`src/rtl/serial_adder_ctrl_pkg.sv`:
```
// Shared definitions for the bit-serial add/subtract sequencer.
// Holds the FSM state width and the state encoding.
package serial_adder_ctrl_pkg;

   localparam int unsigned STATE_W = 2;

   typedef enum logic [STATE_W-1:0] {
      ST_IDLE  = 2'b00,
      ST_SHIFT = 2'b01,
      ST_HOLD  = 2'b10
   } state_t;

endpackage

```
`src/rtl/full_adder.sv`:
```
// Single-bit full adder cell, shared by serial arithmetic blocks.
module full_adder (
   input  logic i_A,
   input  logic i_B,
   input  logic i_C,
   output logic o_sum,
   output logic o_carry
);

   assign o_sum   = i_A ^ i_B ^ i_C;
   assign o_carry = (i_A & i_B) | (i_A & i_C) | (i_B & i_C);

endmodule

```
`src/rtl/serial_adder_ctrl.sv`:
```
// Bit-serial add/subtract sequencer: one full_adder reused for every bit, LSB first,
// with a start/busy input handshake and a valid/ready output handshake.
module serial_adder_ctrl
   import serial_adder_ctrl_pkg::*;
#(
   parameter int unsigned WIDTH = 8
) (
   input  logic             i_clk,
   input  logic             i_rst,
   input  logic             i_start,
   input  logic [WIDTH-1:0] i_A,
   input  logic [WIDTH-1:0] i_B,
   input  logic             i_sub,
   output logic             o_busy,
   output logic             o_valid,
   input  logic             i_ready,
   output logic [WIDTH-1:0] o_result,
   output logic             o_carry,
   output logic             o_overflow
);

   localparam int unsigned CNT_W = $clog2(WIDTH) + 1;

   state_t           state_q, state_d;
   logic [WIDTH-1:0] a_sh_q, a_sh_d;
   logic [WIDTH-1:0] b_sh_q, b_sh_d;
   // Only WIDTH-1 sum bits are buffered; the MSB comes straight from the adder on completion.
   logic [WIDTH-2:0] acc_q, acc_d;
   logic             c_q, c_d;
   logic [CNT_W-1:0] cnt_q, cnt_d;
   logic [WIDTH-1:0] result_q, result_d;
   logic             carry_q, carry_d;
   logic             ovf_q, ovf_d;

   logic fa_sum, fa_carry;
   logic last_bit;

   full_adder u_full_adder (
      .i_A     (a_sh_q[0]),
      .i_B     (b_sh_q[0]),
      .i_C     (c_q),
      .o_sum   (fa_sum),
      .o_carry (fa_carry)
   );

   assign last_bit = (cnt_q == CNT_W'(WIDTH - 1));

   always_comb begin
      state_d  = state_q;
      a_sh_d   = a_sh_q;
      b_sh_d   = b_sh_q;
      acc_d    = acc_q;
      c_d      = c_q;
      cnt_d    = cnt_q;
      result_d = result_q;
      carry_d  = carry_q;
      ovf_d    = ovf_q;

      case (state_q)
         ST_IDLE: begin
            if (i_start) begin
               // Subtract as A + ~B + 1: invert B here, inject the +1 as the initial carry.
               a_sh_d  = i_A;
               b_sh_d  = i_B ^ {WIDTH{i_sub}};
               c_d     = i_sub;
               cnt_d   = '0;
               state_d = ST_SHIFT;
            end
         end
         ST_SHIFT: begin
            a_sh_d            = a_sh_q >> 1;
            b_sh_d            = b_sh_q >> 1;
            acc_d             = acc_q >> 1;
            acc_d[WIDTH-2]    = fa_sum;
            c_d               = fa_carry;
            cnt_d             = cnt_q + CNT_W'(1);
            if (last_bit) begin
               result_d = {fa_sum, acc_q};
               carry_d  = fa_carry;
               ovf_d    = c_q ^ fa_carry;
               state_d  = ST_HOLD;
            end
         end
         ST_HOLD: begin
            if (i_ready) state_d = ST_IDLE;
         end
         default: state_d = ST_IDLE;
      endcase
   end

   always_ff @(posedge i_clk or posedge i_rst) begin
      if (i_rst) begin
         state_q  <= ST_IDLE;
         a_sh_q   <= '0;
         b_sh_q   <= '0;
         acc_q    <= '0;
         c_q      <= 1'b0;
         cnt_q    <= '0;
         result_q <= '0;
         carry_q  <= 1'b0;
         ovf_q    <= 1'b0;
      end else begin
         state_q  <= state_d;
         a_sh_q   <= a_sh_d;
         b_sh_q   <= b_sh_d;
         acc_q    <= acc_d;
         c_q      <= c_d;
         cnt_q    <= cnt_d;
         result_q <= result_d;
         carry_q  <= carry_d;
         ovf_q    <= ovf_d;
      end
   end

   assign o_busy     = (state_q == ST_SHIFT) || (state_q == ST_HOLD);
   assign o_valid    = (state_q == ST_HOLD);
   assign o_result   = result_q;
   assign o_carry    = carry_q;
   assign o_overflow = ovf_q;

endmodule

```
`config.mk`:
```
export PLATFORM = ihp-sg13g2
export DESIGN_NAME = serial_adder_ctrl
export DESIGN_NICKNAME = d
export VERILOG_FILES = /design/src/rtl/serial_adder_ctrl_pkg.sv /design/src/rtl/full_adder.sv /design/src/rtl/serial_adder_ctrl.sv
export SDC_FILE = /design/constraint.sdc
export NUM_CORES = 1
export LEC_CHECK = 0
export BUFFER_PORTS_ARGS = -buffer_cell sg13g2_buf_2
export CAP_MARGIN = 30
export CORE_MARGIN = 20
export CORE_UTILIZATION = 55
export DETAILED_ROUTE_END_ITERATION = 8
export PLACE_DENSITY = 0.8
export SETUP_SLACK_MARGIN = 0.05
export SYNTH_ARGS = -nofsm -noshare
export SYNTH_HDL_FRONTEND = slang
export SYNTH_SLANG_ARGS = --single-unit
```
`constraint.sdc`:
```
create_clock -name i_clk -period 1.2 [get_ports i_clk]
set_input_delay 0.06 -clock i_clk [delete_from_list [all_inputs] [get_ports i_clk]]
set_output_delay 0.06 -clock i_clk [all_outputs]
set_load 0.02 [all_outputs]
```
==> run metrics, run 1 <==
result of the run=finished, final reports clean; synthesized netlist cell count=approximately 170; diode insertion count for antenna repair=0; area of all placed cells without fillers=3880 sq um; path type of the worst min-delay path=in2reg; endpoint class of the critical path=register; number of design-rule violations left by the first detailed-router iteration=78; via count=1426; Setup TNS Final=0 ns; area added between synthesis and finish=14.5%; Worst Setup Slack post-DPL=0.181 ns; source-to-sink clock delay at the later pin of the worst-skew pair=0.22 ns; largest net degree at the start of global routing=9; Post-CTS Repair Setup Buffers=0; Pins Over Slew Limit=0; number of endpoints failing setup at the final stage=0; worst clock skew on the final layout=0.00335 ns; worst slew slack as a fraction of its limit=88.7%; clock buffer count from CTS=9; Via density=6.54; most common cell after layout, fill and taps aside=dfrbpq_1; final critical-path required period=1.04 ns; crit path max fanout=6; number of tap cells inserted=0; reported leakage power=between 150 and 200 nW; die area=14000 sq um; worst path arrival time=1.15 ns; Synth Net Count=187; number of antenna-violating nets in the routed design=0; H-tree level count=3; cell taking the most area after synthesis=dfrbpq_1; number of iterations in the first detailed-routing pass=4; measured slew at the worst slew-check pin=around 0.28 ns; cell at the root of the clock tree=buf_4; number of global-route vias before repair=roughly 1500; Overall Global Routing Usage=6.30%; starting utilization of the core area=57.3%; half-perimeter wire length of the detailed placement result=4.60 mm; unrepaired setup endpoints after global routing=no; nets=about 240; post-route non-filler standard cell count=218; Avg Inst Size Synth=20.4 sq um; Die Span Y=119 um; WL/cell=roughly 27 um; main flop type after synthesis=dfrbpq_1; Std-Cell Core Area=slightly below 6000 sq um; netlist area before placement=roughly 3400 sq um; row cnt=20; number of warning messages in the yosys log=1; count of distinct cell types in the synthesized netlist=26; top achievable clock speed=0.960 GHz; max-fanout violation count=0; number of DRC violations after detailed routing=0; worst path setup slack after routing=0.158 ns; dpl cells=208; sequential area share after synthesis=57.8%; most used cells in the layout excluding fill and tap cells=dfrbpq_1, o21ai_1, buf_2; number of max-capacitance violations reported=0; Worst Setup Start Kind=register; antenna violations before repair=0; number of buffers inserted by port buffering=32; number of register bits inferred by synthesis=40; total number of clock tree sinks=40; I/O pin cnt=33; final-layout worst hold slack=0.0346 ns; leading cell types by total area after synthesis=dfrbpq_1, mux2_1, o21ai_1; final wirelength=5.94 mm; number of failing hold endpoints at the final stage=0; width of the die=119 um; TritonCTS clock tree=built; total gr overflow=0; Design Power=4.60 mW; type of the setup path with the least slack=reg2reg; wire length of the first global-routing pass=9.53 mm; final-layout fill cell count=273; share of layout cells above drive strength 1=about a quarter; share of the clock period used by the worst path after layout=86.8%; pwr/cell area=roughly 1200 nW/um^2; Reg clk slew, reported paths=0.04 ns; final weighted congestion of routability-driven global placement=0.523; standard cell area after detailed placement=3730 sq um; Data required, critical path=1.31 ns; maximum vdd ir drop=~13000 uV; area fraction of the dominant cell type after synthesis=between 50% and 60%; post-layout utilization of the core=65.6%; clock buffer depth=2
==> sequential cells by signal (all words and copies together) (netlist names) <==
name / flops
o_carry: 1
o_overflow: 1
acc_q: 7
a_sh_q: 8
cnt_q: 4
state_q: 2
o_result: 8
b_sh_q: 8
c_q: 1
==> power breakdown <==
part / switching (mW) / internal [mW]
Combinational: 0.601 / 0.610
Clock: 0.281 / 0.274
Sequential: 0.251 / 2.58
==> critical path, stage by stage, from the launching register on <==
cell      delay, ns
dfrbpq_1       0.24
nand3_1        0.19
nor3_2         0.27
mux2_1         0.22
==> cell type report <==
| class | count | area, sq um | area share [%] |
|---|---|---|---|
| clock buffers | 9 | 131 | 3.37 |
| repair buffers | 54 | 468 | 12.1 |
| inverters | 5 | 27.2 | 0.702 |
| flip-flops and latches | 40 | 1960 | 50.5 |
| multi-input cells | 110 | 1290 | 33.3 |
==> timing repair <==
| action | 4_1_cts | 5_1_grt |
|---|---|---|
| setup endpoints to repair | 0 | 1 |
| resized for setup | 0 | 1 |
| hold endpoints to repair | 1 | 0 |
| hold buffers | 1 | 0 |
==> metal layers <==
metal	vias up	track usage [%]	routed length, um
Metal5	-	0	0
Metal2	658	16.4	3150
Metal1	731	-	-
Metal4	0	0.411	267
Metal3	37	9.39	2520
==> synth_stat cells, drive strengths merged (3+ instances only) <==
cell    number
xor2         7
nand2b       4
nand2        3
a22oi       14
nor2         4
o21ai       39
dfrbpq      40
buf         11
inv          5
nor3         3
xnor2        3
mux2        20
==> cell families after synthesis <==
group	after synthesis	share of synthesized area (%)
AO/OA/AOI/OAI	56	15.9
XOR/XNOR	10	4.28
buffers and inverters	16	4.02
flip-flops	40	57.8
multiplexers	20	10.7
AND/OR/NAND/NOR	24	7.23
==> path summary, 6_finish.rpt <==
check	slack [ns]	to	cells after the start	from
max in group asynchronous	0.64	o_result[7]$_DFFE_PP0P_	4	i_rst
hold reg to reg	0.30	b_sh_q[3]$_DFFE_PP0P_	2	b_sh_q[3]$_DFFE_PP0P_
setup reg to reg	0.16	o_result[1]$_DFFE_PP0P_	3	cnt_q[0]$_DFFE_PP0P_
setup / recovery	0.16	o_result[1]$_DFFE_PP0P_	3	cnt_q[0]$_DFFE_PP0P_
hold / removal	0.03	a_sh_q[3]$_DFFE_PP0P_	3	i_A[3]
min in group asynchronous	0.18	o_overflow$_DFFE_PP0P_	2	i_rst
No activity file was read; power rests on OpenSTA's default activity.
==> run 2: changes to the inputs <==
CAP_MARGIN = 15   (was 30)
MAX_ROUTING_LAYER = Metal4   (was not set)
==> run 2 against run 1 <==
Die area stayed put. Critical path depth is the same. Clock skew hardly changed. Critical path type unchanged. Hold slack improved by 0.0014 ns.
==> run metrics, run 2 (synthesis results as in run 1) <==
result of the run=finished, final reports clean; total gr overflow=0 (unchanged); number of max-capacitance violations reported=0 (unchanged); Worst Setup Start Kind=register; starting utilization of the core area=57.3% (unchanged); wire length of the first global-routing pass=9.58 mm (+0.46%); WL/cell=27.2 um (-0.22%); Pins Over Slew Limit=0 (unchanged); crit path max fanout=6 (unchanged); number of buffers inserted by port buffering=32 (unchanged); Data required, critical path=1.31 ns (about the same); max-fanout violation count=0 (unchanged); worst slew slack as a fraction of its limit=88.7% (about the same); TritonCTS clock tree=built; antenna violations before repair=0 (unchanged); reported leakage power=155 nW (unchanged); number of tap cells inserted=0 (unchanged); Via density=6.47 (-1.1%); nets=241 (unchanged); final wirelength=5.93 mm (-0.22%); dpl cells=208 (unchanged); via count=1411 (-1.1%); final weighted congestion of routability-driven global placement=0.648 (+24%); endpoint class of the critical path=register; Reg clk slew, reported paths=0.04 ns (about the same); maximum vdd ir drop=12800 uV (-0.40%); unrepaired setup endpoints after global routing=no; multi-input gate area in the final layout=1290 sq um (unchanged); clock buffer depth=2 (unchanged); number of design-rule violations left by the first detailed-router iteration=85 (+9.0%); row cnt=20 (unchanged); busiest grt layer=Metal2; cell at the root of the clock tree=buf_4; die area=14000 sq um (unchanged); type of the setup path with the least slack=reg2reg; area added between synthesis and finish=14.5% (unchanged); H-tree level count=3 (unchanged); worst clock skew on the final layout=0.00383 ns (+0.000481 ns); half-perimeter wire length of the detailed placement result=4.60 mm (unchanged); largest net degree at the start of global routing=9 (unchanged); worst path arrival time=1.15 ns (about the same); number of global-route vias before repair=1522 (+0.66%); Setup TNS Final=0 ns (unchanged); most used cells in the layout excluding fill and tap cells=dfrbpq_1, o21ai_1, buf_2; post-route non-filler standard cell count=218 (unchanged); Design Power=4.60 mW (about the same); diode insertion count for antenna repair=0 (unchanged); Overall Global Routing Usage=8.79% (+2.5 points); number of iterations in the first detailed-routing pass=4 (unchanged); Metal3 usage=9.39% (unchanged); source-to-sink clock delay at the later pin of the worst-skew pair=0.23 ns (about the same); number of failing hold endpoints at the final stage=0 (unchanged); Die Span Y=119 um (unchanged); share of layout cells above drive strength 1=23.4% (unchanged); register area=1960 sq um (unchanged); global-route Metal2 utilization=16.4% (unchanged); standard cell area after detailed placement=3730 sq um (unchanged); area of all placed cells without fillers=3880 sq um (unchanged); measured slew at the worst slew-check pin=0.283 ns (+0.000612 ns); final critical-path required period=1.04 ns (-0.00297 ns); number of endpoints failing setup at the final stage=0 (unchanged); most common cell after layout, fill and taps aside=dfrbpq_1; top achievable clock speed=0.963 GHz (+0.29%); Std-Cell Core Area=5910 sq um (unchanged); width of the die=119 um (unchanged); Metal4 Usage GRT=0.411% (unchanged); clock buffer count from CTS=9 (unchanged); share of the clock period used by the worst path after layout=86.6% (-0.25 points); final-layout fill cell count=273 (unchanged); I/O pin cnt=33 (unchanged); Post-CTS Repair Setup Buffers=0 (unchanged); path type of the worst min-delay path=in2reg; pwr/cell area=1190 nW/um^2 (about the same); post-layout utilization of the core=65.6% (unchanged); number of antenna-violating nets in the routed design=0 (unchanged); total number of clock tree sinks=40 (unchanged); number of DRC violations after detailed routing=0 (unchanged)
run 2: final timing paths:
| check | from | endpoint | slack (ns) | cells after the start |
|---|---|---|---|---|
| hold / removal | i_A[3] | a_sh_q[3]$_DFFE_PP0P_ | 0.04 | 3 |
| hold reg to reg | b_sh_q[3]$_DFFE_PP0P_ | b_sh_q[3]$_DFFE_PP0P_ | 0.30 | 2 |
| setup / recovery | cnt_q[0]$_DFFE_PP0P_ | o_result[1]$_DFFE_PP0P_ | 0.16 | 3 |
| max in group asynchronous | i_rst | o_result[7]$_DFFE_PP0P_ | 0.64 | 4 |
| min in group asynchronous | i_rst | o_overflow$_DFFE_PP0P_ | 0.18 | 2 |
| setup reg to reg | cnt_q[0]$_DFFE_PP0P_ | o_result[1]$_DFFE_PP0P_ | 0.16 | 3 |
run 2: area by class of cell:
class                   count  area share, %
multi-input cells         110           33.3
inverters                   5          0.702
clock buffers               9           3.37
repair buffers             54           12.1
flip-flops and latches     40           50.5
run 2: critical path, cell delays in order (launching register included):
cell and delay (ns):
dfrbpq_1 0.24, nand3_1 0.19, nor3_2 0.27, mux2_1 0.22
run 2: report_power, final:
| group | internal [mW] | switching (mW) | total, mW |
|---|---|---|---|
| clock network | 0.274 | 0.280 | 0.555 |
| logic | 0.610 | 0.602 | 1.21 |
| registers | 2.58 | 0.252 | 2.83 |
run 2: what timing repair did:
action	in CTS	in global routing
endpoints found under the setup margin	0	1
hold buffers	1	0
hold endpoints to repair	1	0
gates resized for setup	0	1
run 2: routing by layer:
metal | part of all wire (%) | wire, um
Metal2 | 53 | 3170
Metal3 | 42 | 2500
Metal4 | 4.3 | 254
Metal5 | 0 | 0
run 2: metrics by stage:
stage | setup WS [ns] | hold WS, ns
after floorplan | 0.236 | 0.142
after global placement | 0.224 | 0.223
after detailed placement | 0.181 | 0.221
after CTS | 0.112 | 0.0212
after global routing | 0.0632 | 0.0231
final | 0.161 | 0.0361
==> run 3: changes to the inputs <==
PLACE_DENSITY = 0.88   (was 0.8)
==> run 3 against run 2 <==
Combinational power is essentially flat. Maximum frequency shrank 2.5%. Sequential power is essentially flat. Critical path depth grew 2. Total power shrank 0.67%. Design area shrank 0.14%. Non-clock buffer count shrank 1. Largest power group unchanged. Highest routed layer unchanged.
==> run metrics, run 3 (synthesis results as in run 1) <==
total number of clock tree sinks=40 (unchanged); max incr delay on CP=0.28 ns (about the same); max-fanout violation count=0 (unchanged); number of DRC violations after detailed routing=0 (unchanged); Data required, critical path=1.14 ns (-0.17 ns); wire length of the first global-routing pass=8.76 mm (-8.6%); number of buffers inserted by port buffering=32 (unchanged); clock buffer depth=2 (unchanged); row cnt=20 (unchanged); final wirelength=5.51 mm (-7.1%); nets=240 (-0.41%); share of the clock period used by the worst path after layout=88.8% (+2.2 points); final-layout worst hold slack=0.0463 ns (+0.0103 ns); Setup TNS Final=0 ns (unchanged); critical path buffer and inverter count=3 (+3); measured slew at the worst slew-check pin=0.267 ns (-0.0163 ns); post-layout utilization of the core=65.5% (-0.092 points); area of all placed cells without fillers=3870 sq um (-0.14%); Pins Over Slew Limit=0 (unchanged); routed length on Metal3=2.36 mm (-5.6%); worst slew slack as a fraction of its limit=89.4% (+0.65 points); number of tap cells inserted=0 (unchanged); die area=14000 sq um (unchanged); endpoint class of the critical path=output port; Post-CTS Repair Setup Buffers=0 (unchanged); diode insertion count for antenna repair=0 (unchanged); antenna violations before repair=0 (unchanged); source-to-sink clock delay at the later pin of the worst-skew pair=0.22 ns (about the same); maximum vdd ir drop=25100 uV (+96%); number of antenna-violating nets in the routed design=0 (unchanged); Overall Global Routing Usage=7.95% (-0.84 points); number of endpoints failing setup at the final stage=0 (unchanged); largest net degree at the start of global routing=9 (unchanged); H-tree level count=3 (unchanged); unrepaired setup endpoints after global routing=no; WL/cell=25.4 um (-6.7%); path type of the worst min-delay path=in2reg; post-route non-filler standard cell count=217 (-0.46%); Metal2 wire length=3.03 mm (-4.5%); share of layout cells above drive strength 1=24.0% (+0.57 points); type of the setup path with the least slack=reg2out; cell at the root of the clock tree=buf_4; clock buffer count from CTS=9 (unchanged); final critical-path required period=1.07 ns (+0.0265 ns); via count=1341 (-5.0%); Worst Setup Slack post-DPL=0.161 ns (-0.0201 ns); worst path setup slack after routing=0.135 ns (-0.0265 ns); pwr/cell area=1180 nW/um^2 (-0.53%); top achievable clock speed=0.939 GHz (-2.5%); Design Power=4.57 mW (-0.67%); number of failing hold endpoints at the final stage=0 (unchanged); critical path cell sequence=buf_2, inv_1, nand2_1, nand2_1, buf_2; number of iterations in the first detailed-routing pass=4 (unchanged); Die Span Y=119 um (unchanged); total gr overflow=0 (unchanged); master of the slowest instance on the critical path=dfrbpq_1; flop2flop setup slack=0.15 ns (about the same); worst path arrival time=1.01 ns (-0.14 ns); most used cells in the layout excluding fill and tap cells=dfrbpq_1, o21ai_1, buf_2; Std-Cell Core Area=5910 sq um (unchanged); worst clock skew on the final layout=0.00521 ns (+0.00138 ns); standard cell area after detailed placement=3720 sq um (-0.15%); width of the die=119 um (unchanged); Worst Setup Start Kind=register; I/O pin cnt=33 (unchanged); result of the run=finished, final reports clean; half-perimeter wire length of the detailed placement result=4.29 mm (-6.7%); final weighted congestion of routability-driven global placement=0.635 (-2.0%); Via density=6.18 (-4.5%); number of global-route vias before repair=1403 (-7.8%); most common cell after layout, fill and taps aside=dfrbpq_1; number of design-rule violations left by the first detailed-router iteration=87 (+2.4%); total Metal4 wirelength after detailed routing=115 um (-55%); Crit path max-delay family=buffers and inverters; TritonCTS clock tree=built; reported leakage power=153 nW (-0.78%); dpl cells=207 (-0.48%); Reg clk slew, reported paths=0.04 ns (about the same); number of max-capacitance violations reported=0 (unchanged); crit path max fanout=8 (+2); starting utilization of the core area=57.3% (unchanged); area added between synthesis and finish=14.3%
run 3: changes by cell type in the layout (fill, tap and decap cells not counted), sizes merged:
cell  change
buf       -1
run 3: worst paths after layout:
| path | startpoint | endpoint | depth (start not counted) |
|---|---|---|---|
| worst max-delay path | state_q[0]$_DFFE_PP0P_ | o_busy | 5 |
| worst min-delay path | i_A[2] | a_sh_q[2]$_DFFE_PP0P_ | 3 |
| worst max register to register | state_q[0]$_DFFE_PP0P_ | o_result[7]$_DFFE_PP0P_ | 3 |
| worst min register to register | a_sh_q[6]$_DFFE_PP0P_ | a_sh_q[6]$_DFFE_PP0P_ | 2 |
| max in group asynchronous | i_rst | a_sh_q[3]$_DFFE_PP0P_ | 4 |
| min in group asynchronous | i_rst | o_carry$_DFFE_PP0P_ | 2 |
run 3: what timing repair did:
action / CTS / global route
hold buffers: 1 / 0
setup endpoints to repair: 0 / 2
endpoints found under the hold margin: 1 / 0
resized for setup: 0 / 1
run 3: metal layers:
layer,vias up,GRT usage [%],share of wire (%)
Metal1,728,-,-
Metal2,588,15.5,55
Metal3,25,8.27,43
Metal4,0,0,2.1
Metal5,-,-,0
run 3: worst reg2reg max path, stage by stage (launching register included):
cell and delay, ns:
dfrbpq_1 0.28, nand2b_2 0.16, nor3_2 0.26, mux2_1 0.22
run 3: cell type report:
class,instances,area [sq um]
Fill cell,278,2040
Inverter,5,27.2
Sequential cell,40,1960
Clock buffer,9,131
Timing Repair Buffer,53,463
Multi-Input combinational cell,110,1290
run 3: power by group:
part	switching (mW)	internal, mW	total (mW)
logic	0.569	0.610	1.18
clock network	0.271	0.274	0.545
registers	0.262	2.58	2.84
total	1.10	3.47	4.57
